Note: the PDK is modified. The flow below ran on ASAP7 with modified .lib files, in which the cells' delays, pin capacitances and power were randomly rescaled. The results are therefore not those of the original ASAP7. The other PDK files (.lef, .gds, wire RC) are unchanged.

### src/rtl/fir_tdm_sequencer.sv
// -----------------------------------------------------------------------------
// fir_tdm_sequencer
//
// Time-multiplexed FIR filter controller built around one shared
// multiply-accumulate datapath. Each accepted input sample is written into a
// circular delay line. The filter then walks the coefficient/sample pairs
// through the MAC at one pair per clock and presents the full-precision sum
// on a valid/ready output. Coefficients can be reloaded at runtime, but only
// while the block is idle.
//
// Build option:
//   FIR_SYMMETRIC_EN  linear-phase mode. Coefficient k serves both tap k and
//                     tap TAPS-1-k, so the two samples are pre-added and the
//                     run phase takes TAPS/2 cycles. Only coefficient
//                     addresses below TAPS/2 are writable.
//
// Ports:
//   clk            clock, all logic on the rising edge
//   reset          asynchronous, active-high reset
//   s_data         signed input sample
//   s_valid        input sample valid
//   s_ready        block can accept a sample (idle)
//   m_data         signed filter result, ACC_WIDTH bits
//   m_valid        result valid, held until m_ready
//   m_ready        downstream accepts the result
//   coef_wr_en     coefficient write strobe
//   coef_wr_addr   coefficient index
//   coef_wr_data   signed coefficient value
//   coef_wr_ready  a coefficient write is accepted this cycle (idle)
//   busy           computing, or holding an unconsumed result
//
// State  | meaning
// -------+--------------------------------------------------------------
// S_IDLE | waiting for a sample; coefficient writes accepted
// S_RUN  | one MAC per cycle, tap index r_k counts up
// S_OUT  | result held on m_data until the downstream handshake
// -----------------------------------------------------------------------------
module fir_tdm_sequencer #(
  parameter int DATA_WIDTH = 16,
  parameter int COEF_WIDTH = 16,
  parameter int TAPS       = 16,
  parameter int ACC_WIDTH  = DATA_WIDTH + COEF_WIDTH + $clog2(TAPS)
) (
  input  logic                         clk,
  input  logic                         reset,
  input  logic signed [DATA_WIDTH-1:0] s_data,
  input  logic                         s_valid,
  output logic                         s_ready,
  output logic signed [ACC_WIDTH-1:0]  m_data,
  output logic                         m_valid,
  input  logic                         m_ready,
  input  logic                         coef_wr_en,
  input  logic [$clog2(TAPS)-1:0]      coef_wr_addr,
  input  logic signed [COEF_WIDTH-1:0] coef_wr_data,
  output logic                         coef_wr_ready,
  output logic                         busy
);

  localparam int AW = $clog2(TAPS);

`ifdef FIR_SYMMETRIC_EN
  localparam int NCOEF   = TAPS / 2;
  localparam int MUL_A_W = DATA_WIDTH + 1;
`else
  localparam int NCOEF   = TAPS;
  localparam int MUL_A_W = DATA_WIDTH;
`endif

  localparam int            CIW    = $clog2(NCOEF);
  localparam int            PROD_W = MUL_A_W + COEF_WIDTH;
  localparam logic [AW-1:0] LAST_K = AW'(NCOEF - 1);

  typedef enum logic [1:0] {
    S_IDLE = 2'd0,
    S_RUN  = 2'd1,
    S_OUT  = 2'd2
  } state_t;

  // ---------------------------------------------------------------------------
  // Registers
  // ---------------------------------------------------------------------------
  state_t                       r_state;
  logic                         r_s_ready;
  logic                         r_coef_wr_ready;
  logic                         r_busy;
  logic                         r_m_valid;
  logic signed [ACC_WIDTH-1:0]  r_m_data;
  logic signed [ACC_WIDTH-1:0]  r_acc;
  logic [AW-1:0]                r_wr_ptr;
  logic [AW-1:0]                r_base;
  logic [AW-1:0]                r_k;
  logic signed [COEF_WIDTH-1:0] r_coef  [NCOEF];
  logic signed [DATA_WIDTH-1:0] r_delay [TAPS];

  // ---------------------------------------------------------------------------
  // Datapath wires
  // ---------------------------------------------------------------------------
  logic [AW-1:0]                w_tap_idx;
  logic signed [DATA_WIDTH-1:0] w_tap_sample;
  logic signed [MUL_A_W-1:0]    w_mul_a;
  logic signed [COEF_WIDTH-1:0] w_coef;
  logic signed [PROD_W-1:0]     w_product;
  logic signed [ACC_WIDTH-1:0]  w_product_ext;
  logic signed [ACC_WIDTH-1:0]  w_acc_next;
  logic                         w_coef_addr_ok;
  logic                         w_coef_wr;
  logic                         w_sample_acc;
  logic                         w_last_tap;
  logic                         w_out_hs;

  // Newest sample sits at r_base; older ones are found by walking backwards.
  // TAPS is a power of two, so the AW-bit subtraction wraps modulo TAPS.
  assign w_tap_idx    = r_base - r_k;
  assign w_tap_sample = r_delay[w_tap_idx];
  assign w_coef       = r_coef[r_k[CIW-1:0]];

`ifdef FIR_SYMMETRIC_EN
  logic [AW-1:0]                w_mirror_idx;
  logic signed [DATA_WIDTH-1:0] w_mirror_sample;

  // For power-of-two TAPS the partner tap TAPS-1-k is simply ~k.
  assign w_mirror_idx    = r_base - ~r_k;
  assign w_mirror_sample = r_delay[w_mirror_idx];

  // One guard bit keeps the pre-add exact.
  assign w_mul_a = {w_tap_sample[DATA_WIDTH-1], w_tap_sample}
                 + {w_mirror_sample[DATA_WIDTH-1], w_mirror_sample};

  // Upper half of the coefficient space does not exist in this mode.
  assign w_coef_addr_ok = ~coef_wr_addr[AW-1];
`else
  assign w_mul_a        = w_tap_sample;
  assign w_coef_addr_ok = 1'b1;
`endif

  assign w_product     = w_mul_a * w_coef;
  assign w_product_ext = {{(ACC_WIDTH-PROD_W){w_product[PROD_W-1]}}, w_product};
  assign w_acc_next    = r_acc + w_product_ext;

  assign w_coef_wr    = coef_wr_en && r_coef_wr_ready && w_coef_addr_ok;
  assign w_sample_acc = s_valid && r_s_ready;
  assign w_last_tap   = (r_k == LAST_K);
  assign w_out_hs     = r_m_valid && m_ready;

  // ---------------------------------------------------------------------------
  // Outputs
  // ---------------------------------------------------------------------------
  assign s_ready       = r_s_ready;
  assign coef_wr_ready = r_coef_wr_ready;
  assign busy          = r_busy;
  assign m_valid       = r_m_valid;
  assign m_data        = r_m_data;

  // ---------------------------------------------------------------------------
  // Coefficient store. A write landing on the same edge as a sample accept
  // is visible to that computation because the first MAC reads one cycle later.
  // ---------------------------------------------------------------------------
  always_ff @(posedge clk or posedge reset) begin
    if (reset) begin
      for (int i = 0; i < NCOEF; i++) begin
        r_coef[i] <= '0;
      end
    end else if (w_coef_wr) begin
      r_coef[coef_wr_addr[CIW-1:0]] <= coef_wr_data;
    end
  end

  // ---------------------------------------------------------------------------
  // Delay line. Cleared on reset so a cold start gives the zero-padded result.
  // ---------------------------------------------------------------------------
  always_ff @(posedge clk or posedge reset) begin
    if (reset) begin
      for (int i = 0; i < TAPS; i++) begin
        r_delay[i] <= '0;
      end
    end else if (w_sample_acc) begin
      r_delay[r_wr_ptr] <= s_data;
    end
  end

  // ---------------------------------------------------------------------------
  // Sequencer FSM with registered handshake/status outputs
  // ---------------------------------------------------------------------------
  always_ff @(posedge clk or posedge reset) begin
    if (reset) begin
      r_state         <= S_IDLE;
      r_s_ready       <= 1'b1;
      r_coef_wr_ready <= 1'b1;
      r_busy          <= 1'b0;
      r_m_valid       <= 1'b0;
      r_m_data        <= '0;
      r_acc           <= '0;
      r_wr_ptr        <= '0;
      r_base          <= '0;
      r_k             <= '0;
    end else begin
      case (r_state)
        S_IDLE: begin
          if (w_sample_acc) begin
            r_base          <= r_wr_ptr;
            r_acc           <= '0;
            r_k             <= '0;
            r_state         <= S_RUN;
            r_s_ready       <= 1'b0;
            r_coef_wr_ready <= 1'b0;
            r_busy          <= 1'b1;
          end
        end

        S_RUN: begin
          r_acc <= w_acc_next;
          r_k   <= r_k + 1'b1;
          if (w_last_tap) begin
            // The final product bypasses r_acc so the result leaves this edge.
            r_m_data  <= w_acc_next;
            r_m_valid <= 1'b1;
            r_wr_ptr  <= r_wr_ptr + 1'b1;
            r_state   <= S_OUT;
          end
        end

        S_OUT: begin
          if (w_out_hs) begin
            r_m_valid       <= 1'b0;
            r_state         <= S_IDLE;
            r_s_ready       <= 1'b1;
            r_coef_wr_ready <= 1'b1;
            r_busy          <= 1'b0;
          end
        end

        default: begin
          r_state         <= S_IDLE;
          r_s_ready       <= 1'b1;
          r_coef_wr_ready <= 1'b1;
          r_busy          <= 1'b0;
          r_m_valid       <= 1'b0;
        end
      endcase
    end
  end

endmodule

### config.mk
export PLATFORM = asap7
export DESIGN_NAME = fir_tdm_sequencer
export DESIGN_NICKNAME = d
export VERILOG_FILES = /design/src/rtl/fir_tdm_sequencer.sv
export SDC_FILE = /design/constraint.sdc
export NUM_CORES = 2
export LEC_CHECK = 0
export BC_NLDM_LIB_FILES = /design/modified/asap7sc7p5t_AO_RVT_FF_nldm_211120.lib /design/modified/asap7sc7p5t_INVBUF_RVT_FF_nldm_220122.lib /design/modified/asap7sc7p5t_OA_RVT_FF_nldm_211120.lib /design/modified/asap7sc7p5t_SIMPLE_RVT_FF_nldm_211120.lib /design/modified/asap7sc7p5t_SEQ_RVT_FF_nldm_220123.lib
export BUFFER_PORTS_ARGS = -buffer_cell BUFx2_ASAP7_75t_R
export CAP_MARGIN = 0
export CORE_MARGIN = 1.5
export CORE_UTILIZATION = 30
export CORNER = BC
export DETAILED_ROUTE_END_ITERATION = 8
export PLACE_DENSITY = 0.57
export SYNTH_ARGS = -nofsm -noshare
export SYNTH_HDL_FRONTEND = slang
export SYNTH_SLANG_ARGS = --single-unit
### constraint.sdc
# times in ps, capacitances in fF
create_clock -name clk -period 1147 [get_ports clk]
set_input_delay 0 -clock clk [delete_from_list [all_inputs] [get_ports clk]]
set_output_delay 0 -clock clk [all_outputs]
set_load 10 [all_outputs]
### asap7_excerpts/config.mk
# From asap7/config.mk (excerpt)
# The design's config.mk overrides what is set with ?=.
export DONT_USE_CELLS          = *x1p*_ASAP7* *xp*_ASAP7*
export DONT_USE_CELLS          += SDF* ICG*
export MIN_ROUTING_LAYER       ?= M2
export MIN_CLK_ROUTING_LAYER   ?= M4
export MAX_ROUTING_LAYER       ?= M7
### asap7_excerpts/tech.lef
# From asap7/lef/asap7_tech_1x_201209.lef (excerpt)
LAYER M1
  TYPE ROUTING ;
  DIRECTION VERTICAL ;
  PITCH 0.036 ;
  WIDTH 0.018 ;
END M1
LAYER M2
  TYPE ROUTING ;
  DIRECTION HORIZONTAL ;
  WIDTH 0.018 ;
  PITCH 0.045 0.036 ;
END M2
LAYER M3
  TYPE ROUTING ;
  DIRECTION VERTICAL ;
  PITCH 0.036 ;
  WIDTH 0.018 ;
END M3
LAYER M4
  TYPE ROUTING ;
  DIRECTION HORIZONTAL ;
  PITCH 0.048 ;
  WIDTH 0.024 ;
END M4
LAYER M5
  TYPE ROUTING ;
  DIRECTION VERTICAL ;
  PITCH 0.048 ;
  WIDTH 0.024 ;
END M5
LAYER M6
  TYPE ROUTING ;
  DIRECTION HORIZONTAL ;
  PITCH 0.064 ;
  WIDTH 0.032 ;
END M6
LAYER M7
  TYPE ROUTING ;
  DIRECTION VERTICAL ;
  PITCH 0.064 ;
  WIDTH 0.032 ;
  TYPE ROUTING ;
  DIRECTION VERTICAL ;
END M7
# From asap7/lef/asap7sc7p5t_28_R_1x_220121a.lef (excerpt)
SITE asap7sc7p5t
  CLASS CORE ;
  SIZE 0.054 BY 0.270 ;
END asap7sc7p5t
### asap7_excerpts/setRC.tcl
# From asap7/setRC.tcl (excerpt)
# Resistance in kohm and capacitance in fF, per um of wire. Final timing uses extracted values instead.
set_layer_rc -layer M2 -resistance 4.62311E-02 -capacitance 1.84542E-01
set_layer_rc -layer M3 -resistance 3.63251E-02 -capacitance 1.53955E-01
set_layer_rc -layer M4 -resistance 2.03083E-02 -capacitance 1.89434E-01
set_layer_rc -layer M5 -resistance 1.93005E-02 -capacitance 1.71593E-01
set_layer_rc -layer M6 -resistance 1.18619E-02 -capacitance 1.76146E-01
set_layer_rc -layer M7 -resistance 1.25311E-02 -capacitance 1.47030E-01
set_wire_rc -signal -resistance 3.23151E-02 -capacitance 1.73323E-01
set_wire_rc -clock -resistance 5.13971E-02 -capacitance 1.44549E-01
### asap7_excerpts/modified/cells.lib
/* modified .lib: these are not the original PDK's values */
/* Excerpt of the modified library that the flow read. Cells: for some kinds of gate, the type with
   the most instances after synthesis. It also covers part of the worst setup path after layout.
   Some of that path's arcs have their delay table, with only the index points near the path's slews
   and loads. Of an arc's conditions, only those that set its delay on the path are kept. The other
   tables are samples, cut to their first index points. Units and nominal conditions, the same in
   each file, are given once. Other cells, attributes and tables are omitted. */
/* /design/modified/asap7sc7p5t_AO_RVT_FF_nldm_211120.lib (modified) */
library (asap7sc7p5t_AO_RVT_FF_nldm_211120) {
  delay_model : table_lookup;
  capacitive_load_unit (1,ff);
  leakage_power_unit : "1pW";
  time_unit : "1ps";
  voltage_unit : "1V";
  input_threshold_pct_fall : 50;
  input_threshold_pct_rise : 50;
  nom_voltage : 0.77;
  output_threshold_pct_fall : 50;
  output_threshold_pct_rise : 50;
  slew_lower_threshold_pct_fall : 10;
  slew_lower_threshold_pct_rise : 10;
  slew_upper_threshold_pct_fall : 90;
  slew_upper_threshold_pct_rise : 90;
  lu_table_template (delay_template_7x7_x1) {
    variable_1 : input_net_transition;
    variable_2 : total_output_net_capacitance;
  }
  cell (AO21x1_ASAP7_75t_R) {
    area : 0.08748;
    leakage_power () {
      value : 71.3531;
    }
    pin (Y) {
      direction : output;
      function : "(A1 * A2) + (B)";
      max_capacitance : 46.08;
      timing () {
        related_pin : "A1";
        timing_sense : positive_unate;
        timing_type : combinational;
        cell_fall (delay_template_7x7_x1) {
          index_1 ("5, 10, 20");
          index_2 ("0.72, 1.44, 2.88");
          values ( \
            "14.3997, 16.6055, 20.4263", \
            "15.9071, 18.1116, 21.9374", \
            "18.8122, 21.0348, 24.8677" \
          );
        }
      }
    }
    pin (A1) {
      direction : input;
      capacitance : 0.496006;
    }
    pin (A2) {
      direction : input;
      capacitance : 0.507338;
    }
    pin (B) {
      direction : input;
      capacitance : 0.50757;
    }
  }
}
/* /design/modified/asap7sc7p5t_INVBUF_RVT_FF_nldm_220122.lib (modified) */
library (asap7sc7p5t_INVBUF_RVT_FF_nldm_211120) {
  lu_table_template (delay_template_7x7_x1) {
    variable_1 : input_net_transition;
    variable_2 : total_output_net_capacitance;
  }
  cell (BUFx2_ASAP7_75t_R) {
    area : 0.0729;
    leakage_power () {
      value : 79.1505;
    }
    pin (Y) {
      direction : output;
      function : "A";
      max_capacitance : 92.16;
    }
    pin (A) {
      direction : input;
      capacitance : 0.565501;
    }
  }
  cell (BUFx3_ASAP7_75t_R) {
    area : 0.08748;
    pin (Y) {
      direction : output;
      function : "A";
      max_capacitance : 92.16;
      timing () {
        related_pin : "A";
        timing_sense : positive_unate;
        timing_type : combinational;
        cell_fall (delay_template_7x7_x1) {
          index_1 ("40, 80, 160");
          index_2 ("11.52, 23.04");
          values ( \
            "32.7918, 42.4651", \
            "40.0862, 49.8339", \
            "50.2913, 60.0982" \
          );
        }
      }
    }
    pin (A) {
      direction : input;
      capacitance : 0.679643;
    }
  }
  cell (INVx1_ASAP7_75t_R) {
    area : 0.04374;
    leakage_power () {
      value : 42.0749;
    }
    pin (Y) {
      direction : output;
      function : "!A";
      max_capacitance : 46.08;
      timing () {
        related_pin : "A";
        timing_sense : negative_unate;
        timing_type : combinational;
        cell_rise (delay_template_7x7_x1) {
          index_1 ("5, 10, 20, 40, 80");
          index_2 ("0.72, 1.44, 2.88, 5.76, 11.52, 23.04, 46.08");
          values ( \
            "3.60364, 4.97388, 7.65702, 12.9492, 23.5277, 44.6669, 86.8399", \
            "4.62915, 6.14069, 8.81174, 14.1315, 24.6886, 45.7668, 88.0019", \
            "6.08044, 8.08822, 11.252, 16.5745, 27.0982, 48.1272, 90.3399", \
            "8.10782, 10.7703, 15.0085, 21.426, 32.1165, 53.2296, 95.207", \
            "10.8975, 14.5531, 20.2027, 28.8423, 41.7854, 62.973, 104.92" \
          );
        }
      }
    }
    pin (A) {
      direction : input;
      capacitance : 0.74525;
    }
  }
}
/* /design/modified/asap7sc7p5t_OA_RVT_FF_nldm_211120.lib (modified) */
library (asap7sc7p5t_OA_RVT_FF_nldm_211120) {
  lu_table_template (delay_template_7x7_x1) {
    variable_1 : input_net_transition;
    variable_2 : total_output_net_capacitance;
  }
  power_lut_template (power_template_7x7_x1) {
    variable_1 : input_transition_time;
    variable_2 : total_output_net_capacitance;
  }
  cell (OA211x2_ASAP7_75t_R) {
    area : 0.11664;
    pin (Y) {
      direction : output;
      function : "(A1 * B * C) + (A2 * B * C)";
      max_capacitance : 92.16;
      timing () {
        related_pin : "C";
        timing_sense : positive_unate;
        timing_type : combinational;
        when : "(A1 * A2 * B)";
        cell_fall (delay_template_7x7_x1) {
          index_1 ("40, 80");
          index_2 ("1.44, 2.88, 5.76");
          values ( \
            "38.6555, 41.5509, 46.1038", \
            "50.5939, 53.6745, 58.4217" \
          );
        }
      }
    }
    pin (A1) {
      direction : input;
      capacitance : 0.541166;
    }
    pin (A2) {
      direction : input;
      capacitance : 0.570419;
    }
    pin (B) {
      direction : input;
      capacitance : 0.437017;
    }
    pin (C) {
      direction : input;
      capacitance : 0.447261;
    }
  }
  cell (OA21x2_ASAP7_75t_R) {
    area : 0.10206;
    leakage_power () {
      value : 89.9787;
    }
    pin (Y) {
      direction : output;
      function : "(A1 * B) + (A2 * B)";
      max_capacitance : 92.16;
      internal_power () {
        related_pin : "B";
        when : "(!A1 * A2)";
        rise_power (power_template_7x7_x1) {
          index_1 ("5, 10, 20");
          index_2 ("1.44, 2.88");
          values ( \
            "0.307329, 0.321551", \
            "0.298978, 0.312257", \
            "0.292246, 0.301748" \
          );
        }
      }
    }
    pin (A1) {
      direction : input;
      capacitance : 0.618357;
    }
    pin (A2) {
      direction : input;
      capacitance : 0.64849;
    }
    pin (B) {
      direction : input;
      capacitance : 0.636321;
    }
  }
}
/* /design/modified/asap7sc7p5t_SIMPLE_RVT_FF_nldm_211120.lib (modified) */
library (asap7sc7p5t_SIMPLE_RVT_FF_nldm_250407) {
  lu_table_template (delay_template_7x7) {
    variable_1 : input_net_transition;
    variable_2 : total_output_net_capacitance;
  }
  power_lut_template (power_template_7x7) {
    variable_1 : input_transition_time;
    variable_2 : total_output_net_capacitance;
  }
  cell (AND2x2_ASAP7_75t_R) {
    area : 0.08748;
    cell_leakage_power : 84.0783;
    leakage_power () {
      value : 84.0783;
    }
    pin (Y) {
      direction : output;
      function : "(A * B)";
      max_capacitance : 92.16;
      timing () {
        related_pin : "A";
        timing_sense : positive_unate;
        timing_type : combinational;
        cell_rise (delay_template_7x7) {
          index_1 ("80, 160");
          index_2 ("1.44, 2.88");
          values ( \
            "13.0395, 14.5258", \
            "15.2294, 16.8152" \
          );
        }
      }
    }
    pin (A) {
      direction : input;
      capacitance : 0.52594;
    }
    pin (B) {
      direction : input;
      capacitance : 0.53662;
    }
  }
  cell (FAx1_ASAP7_75t_R) {
    area : 0.20412;
    cell_leakage_power : 104.71;
    leakage_power () {
      value : 104.71;
    }
    pin (CON) {
      direction : output;
      function : "(!A * !B) + (!A * !CI) + (!B * !CI)";
      max_capacitance : 46.08;
    }
    pin (SN) {
      direction : output;
      function : "(A * B * !CI) + (A * !B * CI) + (!A * B * CI) + (!A * !B * !CI)";
      max_capacitance : 46.08;
      timing () {
        related_pin : "CI";
        timing_sense : positive_unate;
        timing_type : combinational;
        when : "(A * !B)";
        cell_rise (delay_template_7x7) {
          index_1 ("5, 10");
          index_2 ("0.72, 1.44, 2.88");
          values ( \
            "21.2511, 28.6656, 43.3122", \
            "22.4126, 29.8782, 44.5711" \
          );
        }
      }
    }
    pin (A) {
      direction : input;
      capacitance : 1.55289;
    }
    pin (B) {
      direction : input;
      capacitance : 1.7039;
    }
    pin (CI) {
      direction : input;
      capacitance : 1.25498;
    }
  }
  cell (NAND2x1_ASAP7_75t_R) {
    area : 0.08748;
    cell_leakage_power : 51.116;
    leakage_power () {
      value : 51.116;
    }
    pin (Y) {
      direction : output;
      function : "(!A) + (!B)";
      max_capacitance : 46.08;
      timing () {
        related_pin : "B";
        timing_sense : negative_unate;
        timing_type : combinational;
        cell_rise (delay_template_7x7) {
          index_1 ("40, 80, 160");
          index_2 ("1.44, 2.88");
          values ( \
            "14.4415, 19.3791", \
            "19.6088, 26.0816", \
            "27.2455, 35.8656" \
          );
        }
      }
      internal_power () {
        related_pin : "B";
        rise_power (power_template_7x7) {
          index_1 ("5, 10");
          index_2 ("0.72, 1.44, 2.88");
          values ( \
            "0.468776, 0.512523, 0.552551", \
            "0.427551, 0.465507, 0.509654" \
          );
        }
      }
    }
    pin (A) {
      direction : input;
      capacitance : 0.852394;
    }
    pin (B) {
      direction : input;
      capacitance : 0.853634;
    }
  }
  cell (NOR2x1_ASAP7_75t_R) {
    area : 0.08748;
    cell_leakage_power : 57.3411;
    leakage_power () {
      value : 57.3411;
    }
    pin (Y) {
      direction : output;
      function : "(!A * !B)";
      max_capacitance : 46.08;
      timing () {
        related_pin : "A";
        timing_sense : negative_unate;
        timing_type : combinational;
        cell_rise (delay_template_7x7) {
          index_1 ("5, 10, 20");
          index_2 ("0.72, 1.44, 2.88");
          values ( \
            "5.21697, 6.66946, 9.51034", \
            "6.15405, 7.6529, 10.508", \
            "7.36131, 9.14835, 12.3208" \
          );
        }
      }
    }
    pin (A) {
      direction : input;
      capacitance : 0.81708;
    }
    pin (B) {
      direction : input;
      capacitance : 0.828143;
    }
  }
  cell (OR3x1_ASAP7_75t_R) {
    area : 0.08748;
    cell_leakage_power : 93.1926;
    leakage_power () {
      value : 93.1926;
    }
    pin (Y) {
      direction : output;
      function : "(A) + (B) + (C)";
      max_capacitance : 46.08;
    }
    pin (A) {
      direction : input;
      capacitance : 0.594862;
    }
    pin (B) {
      direction : input;
      capacitance : 0.558;
    }
    pin (C) {
      direction : input;
      capacitance : 0.588104;
    }
  }
  cell (OR4x1_ASAP7_75t_R) {
    area : 0.10206;
    pin (Y) {
      direction : output;
      function : "(A) + (B) + (C) + (D)";
      max_capacitance : 46.08;
      timing () {
        related_pin : "A";
        timing_sense : positive_unate;
        timing_type : combinational;
        cell_fall (delay_template_7x7) {
          index_1 ("40, 80, 160, 320");
          index_2 ("0.72, 1.44");
          values ( \
            "18.1987, 19.9782", \
            "22.5934, 24.3587", \
            "29.3914, 31.2484", \
            "40.3757, 42.3886" \
          );
        }
      }
    }
    pin (A) {
      direction : input;
      capacitance : 0.597806;
    }
    pin (B) {
      direction : input;
      capacitance : 0.558417;
    }
    pin (C) {
      direction : input;
      capacitance : 0.557224;
    }
    pin (D) {
      direction : input;
      capacitance : 0.573703;
    }
  }
  cell (TIEHIx1_ASAP7_75t_R) {
    area : 0.04374;
    cell_leakage_power : 0.518908;
    leakage_power () {
      value : 0.518908;
    }
    pin (H) {
      direction : output;
      function : "1";
    }
  }
  cell (XOR2x2_ASAP7_75t_R) {
    area : 0.16038;
    cell_leakage_power : 138.794;
    leakage_power () {
      value : 138.794;
    }
    pin (Y) {
      direction : output;
      function : "(A * !B) + (!A * B)";
      max_capacitance : 92.16;
      timing () {
        related_pin : "B";
        timing_sense : positive_unate;
        timing_type : combinational;
        when : "!A";
        cell_fall (delay_template_7x7) {
          index_1 ("10, 20");
          index_2 ("1.44, 2.88");
          values ( \
            "19.1652, 21.6378", \
            "21.4013, 23.8718" \
          );
        }
      }
    }
    pin (A) {
      direction : input;
      capacitance : 0.746869;
    }
    pin (B) {
      direction : input;
      capacitance : 0.811305;
    }
  }
}
/* /design/modified/asap7sc7p5t_SEQ_RVT_FF_nldm_220123.lib (modified) */
library (asap7sc7p5t_SEQ_RVT_FF_nldm_220123) {
  lu_table_template (delay_template_7x7) {
    variable_1 : input_net_transition;
    variable_2 : total_output_net_capacitance;
  }
  power_lut_template (passive_power_template_7x1) {
    variable_1 : input_transition_time;
  }
  cell (DFFASRHQNx1_ASAP7_75t_R) {
    area : 0.37908;
    leakage_power () {
      value : 143.003;
    }
    pin (QN) {
      direction : output;
      function : "IQN";
      max_capacitance : 46.08;
      timing () {
        related_pin : "CLK";
        timing_sense : non_unate;
        timing_type : rising_edge;
        cell_fall (delay_template_7x7) {
          index_1 ("10, 20, 40");
          index_2 ("2.88, 5.76");
          values ( \
            "32.3573, 38.8097", \
            "34.2364, 40.6891", \
            "37.0086, 43.4665" \
          );
        }
      }
    }
    pin (CLK) {
      direction : input;
      capacitance : 0.467931;
      internal_power () {
        when : "(!D * !RESETN * !SETN * !QN)";
        rise_power (passive_power_template_7x1) {
          index_1 ("5, 10, 20");
          values ( \
            "0.55527, 0.547236, 0.539454" \
          );
        }
      }
    }
    pin (D) {
      direction : input;
      capacitance : 0.579789;
    }
    pin (RESETN) {
      direction : input;
      capacitance : 0.746705;
    }
    pin (SETN) {
      direction : input;
      capacitance : 1.08295;
    }
    ff (IQN,IQNN) {
      clear : "!SETN";
      clocked_on : "CLK";
      next_state : "!D";
      preset : "!RESETN";
    }
  }
}
The following results are with the modified .lib, not the original.
Use of the excerpt's cells after synthesis
{ "synth_cells_by_type": {"columns": ["cell", "n", "total_area_um2"], "rows": [
  ["INVx1", 733, 32.061],
  ["NAND2x1", 692, 60.536],
  ["DFFASRHQNx1", 601, 227.827],
  ["OA21x2", 596, 60.828],
  ["BUFx2", 339, 24.713],
  ["FAx1", 291, 59.399],
  ["AO21x1", 285, 24.932],
  ["AND2x2", 253, 22.132],
  ["OA211x2", 215, 25.078],
  ["OR3x1", 120, 10.498],
  ["XOR2x2", 82, 13.151],
  ["NOR2x1", 80, 6.998],
  ["OR4x1", 13, 1.327],
  ["BUFx3", 8, 0.700],
  ["TIEHIx1", 1, 0.044],
  ["types not in the excerpt (32)", 528, 64.123],
  ["total", 4837, 634.347]
]} }

Cell delays on the worst setup path of the routed design
Loads are pin plus wire capacitance. Wire resistance can move a delay away from a plain table lookup.
{ "layout_launch": {"path_type": "register to register", "launch_clock_arrival_ps": 75.0} }
{ "layout_path_arcs": {"columns": ["cell", "arc", "edges", "input_wire_delay_ps", "in_slew_ps", "fanout", "output_load_fF", "cell_delay_ps"], "rows": [
  ["DFFASRHQNx1", "CLK -> QN", "rise -> fall", 0.0, 13.2, 5, 4.56, 36.6],
  ["INVx1", "A -> Y", "fall -> rise", 0.2, 24.8, 38, 32.79, 58.2],
  ["AND2x2", "A -> Y", "rise -> rise", 0.7, 152.3, 1, 1.37, 14.9],
  ["FAx1", "CI -> SN", "rise -> rise", 0.1, 6.1, 2, 1.75, 32.0],
  ["INVx1", "A -> Y", "rise -> fall", 0.1, 36.2, 37, 32.68, 54.8],
  ["BUFx3", "A -> Y", "fall -> fall", 3.5, 127.8, 29, 22.67, 53.7],
  ["OA211x2", "C -> Y", "fall -> fall", 6.2, 51.5, 1, 0.62, 40.4],
  ["OR3x1", "B -> Y", "fall -> fall", 0.0, 9.7, 1, 0.50, 11.7],
  ["OA211x2", "B -> Y", "fall -> fall", 0.0, 5.7, 1, 0.59, 23.8],
  ["AO21x1", "B -> Y", "fall -> fall", 0.0, 9.4, 17, 17.72, 51.5],
  ["NAND2x1", "B -> Y", "fall -> rise", 8.0, 103.7, 1, 1.91, 24.1],
  ["FAx1", "B -> SN", "rise -> fall", 0.2, 33.0, 4, 3.27, 55.3],
  ["[... 8 more ...]", null, null, null, null, null, null, null],
  ["AND5x1", "E -> Y", "fall -> fall", 0.1, 21.6, 2, 2.04, 14.4],
  ["INVx1", "A -> Y", "fall -> rise", 0.1, 7.5, 1, 1.33, 5.3],
  ["FAx1", "CI -> SN", "rise -> fall", 0.1, 7.2, 9, 6.79, 84.0],
  ["OR4x1", "A -> Y", "fall -> fall", 1.0, 114.2, 1, 0.54, 25.0],
  ["OA211x2", "B -> Y", "fall -> fall", 0.0, 6.5, 2, 1.51, 25.9],
  ["OA21x2", "A1 -> Y", "fall -> fall", 0.2, 11.3, 1, 0.72, 16.9],
  ["OA21x2", "B -> Y", "fall -> fall", 0.1, 6.2, 3, 2.82, 14.5],
  ["AO21x1", "A1 -> Y", "fall -> fall", 0.5, 11.9, 3, 2.64, 21.6],
  ["OA211x2", "A1 -> Y", "fall -> fall", 0.6, 17.2, 5, 5.41, 30.7],
  ["OA21x2", "A1 -> Y", "fall -> fall", 1.4, 22.4, 5, 3.92, 24.3],
  ["XOR2x2", "B -> Y", "fall -> fall", 0.2, 14.6, 2, 2.47, 21.8],
  ["OAI22x1", "B1 -> Y", "fall -> rise", 0.3, 10.9, 1, 0.71, 10.3]
]} }
{ "layout_capture": {"t_arrival_ps": 996.7, "required_ps": 1207.2, "slack_ps": 210.5} }

The following results are with the modified .lib, not the original.
==> results.yml <==
status:
  status: "complete, but fails checks"
  violations: "hold timing, slew limit"
power_and_ir_drop:
  p_leak_nw: 386
  peakVddDrop_mv: 2.30
  pwr_density_cell_nw_per_um2: 3180
sta:
  max_freq_mhz: 1070
  fin_skew_ps: 11.4
  setup_tns_ps: 0
  setup_viol: 0
  worst_hold_slack_ps: -10.4
  fin_crit_ps: 936
  drv_slew: 137
  rsz0062_at_grt: "no"
  max-slew-margin-rel_pct: -18.8
  finalHoldViolations: 4
  post-route-period-util_pct: 81.6
  tightestPinTransition_ps: 380
route:
  drc: 0
  viasPerCell: 7.57
  vias: 44600
  drt-initial-drc-count: 1199
  wl_m2_mm: 6.37
  routed_wl_mm: 15.8
  dr.pass1.iters: 6
  m3_length_mm: 7.86
  ant_nets: 0
  wl_per_cell_um: 2.69
  route.m4.wl_mm: 1.28
critical_path:
  startpoint_type: "flop"
  critPathMaxStageDelay_ps: 84
  cp_max_fo: 38
  arrival_ps: 997
  critical_path_class: "flop to flop"
  critPathMostFrequentCell: "INVx1"
  cp.required_ps: 1207
  worst_setup_path_end_kind: "flop"
  slowest_stage: "FAx1"
clocking:
  cts_hold_buf: 208
  cts_root_buf: "BUFx16f"
  cts_buffers: 35
  clock-sinks: 601
  cts.reportedPaths.clkPinSlew_ps: 16
  cts_resized: 0
  cts_tree: "done"
  cts_setup_buffers: 0
  worst_skew_pair.late_latency_ps: 79
  clock_path_buffers: 3
  h-tree-depth: 2
logic_synthesis:
  ys_seq_elements: 601
  yosys-top-cells-count: "INVx1 (733), NAND2x1 (692), DFFASRHQNx1 (601)"
  synth_area_per_cell_um2: 0.131
  ys_seq_area_share_pct: 35.9
  yosysMostFrequentCell: "INVx1"
  yosysTopAreaCellShare_pct: 35.9
  async_flop_share_pct: 100
  postSynthCellCount: 4837
  synthTopCellsByArea: "DFFASRHQNx1 (36%), OA21x2 (9.6%), NAND2x1 (9.5%), FAx1 (9.4%), INVx1 (5.1%)"
  synthFlopType: "DFFASRHQNx1"
  ys_warn_count: 1
  syn_area_um2: 634
  yosysUniqueCellTypes: 47
  synth_area_leader_cell: "DFFASRHQNx1"
floorplan:
  initial_utilization_pct: 30.3
  die_h_um: 49.0
  row_count: 169
  dieWidth_um: 49.0
  dieArea_um2: 2400
  io_pins: 81
  coreArea_um2: 2100
place:
  port_buffers: 80
  globalplace.congestion: 0.551
  dp_hpwl_mm: 10.0
  place_inst: 5613
grt:
  grt_max_degree: 146
  overflow: 0
  grt_pass1_wl_mm: 24.0
  grt_util_all_layers_pct: 7.86
  grt_pass1_vias: 40000
final_layout:
  drive_above_1_share_pct: 32.0
  syn_to_final_growth_pct: 8.69
  fin_cells: 5883
  fin_nets: 5767
  antenna_cells: 0
hold_path:
  min_path_type: "input pin to asynchronous set/reset pin"
job:
  cap_viol_max_count: 0
[critical path: cells and delay by family, from the launching register on]
family	cells	cell delay (ps)
xor+xnor	2	51
simple gates	8	131
fa+ha+maj	4	219
buf+inv	6	193
flops	1	37
compound gates	11	267
[kinds of logic after synthesis]
family,share of synthesized area [%]
simple gates,19.2
compound gates,21.1
buf+inv,9.11
flops,35.9
fa+ha+maj,10.4
xor+xnor,4.19
other cells,0.00690
[per-stage QoR]
step | hold WS, ps | util, % | total power, mW | setup WS [ps] | area [um^2]
floorplan | 2.33 | - | 1.44 | 201 | 661
global placement | 26.6 | 31.2 | 1.44 | 228 | 655
detailed placement | 20.5 | 31.3 | 1.44 | 218 | 656
CTS | 0.0111 | 32.9 | 2.20 | 212 | 689
global route | 5.75 | 32.9 | 2.24 | 177 | 689
finish | -10.4 | 32.9 | 2.20 | 211 | 689
[state kept, by name, summed over array words and instances, names as in the netlist]
register,cells
m_data,36
m_valid,1
r_delay,256
busy,1
r_coef,256
r_wr_ptr,4
r_base,4
r_state,2
r_k,4
coef_wr_ready,1
r_acc,36
[metal layers]
layer  vias up  track usage, %  part of all wire (%)
M7           -               0                     0
M6           0               0                     0
M5           0            1.12                   2.0
M4         180            1.24                   8.1
M3        2462            16.1                    50
M2       26500            19.8                    40
M1       15400               -                     -
[power breakdown]
part | internal, mW | total [mW] | switching, mW
sequential | 0.989 | 0.990 | 0.000592
combinational | 0.230 | 0.441 | 0.211
clock | 0.458 | 0.764 | 0.306
total | 1.68 | 2.20 | 0.517
[layout by cell type, fill, tap and decap left out, types with 10 or more instances in the layout]
cell type,count
NAND2x1,692
BUFx2,291
AOI21x1,42
NOR2x1,80
AO21x1,285
FAx1,291
TIEHIx1,601
INVx1,732
MAJx2,51
XNOR2x2,76
AND2x2,253
AND4x1,16
BUFx3,16
BUFx24,30
OAI21x1,60
AO32x1,12
OR2x2,85
XOR2x2,82
OA211x2,215
OR5x1,10
OAI22x1,28
OR3x1,120
OR4x1,13
OA21x2,596
DFFASRHQNx1,601
AND3x1,84
[area by class of cell]
cell class	count	area (um^2)
inverters	734	32.1
clock inverters	17	2.58
flip-flops and latches	601	228
fillers	9831	1410
clock buffers	45	16.2
repair buffers	310	23.4
well taps	423	12.3
multi-input cells	3152	349
tie cells	601	26.3
[path summary, 6_finish.rpt]
kind / start / slack [ps] / endpoint / depth (start not counted)
max: r_k[0] / 211 / r_acc[27] / 31
min: reset / -10 / r_delay[41] / 6
min reg2reg: r_coef[0] / 27 / r_coef[0] / 1
min in group clk: coef_wr_data[8] / 12 / r_coef[120] / 6
max reg2reg: r_k[0] / 211 / r_acc[27] / 31
max in group asynchronous: reset / 857 / coef_wr_ready / 9
(Power assumes the default switching activity.)
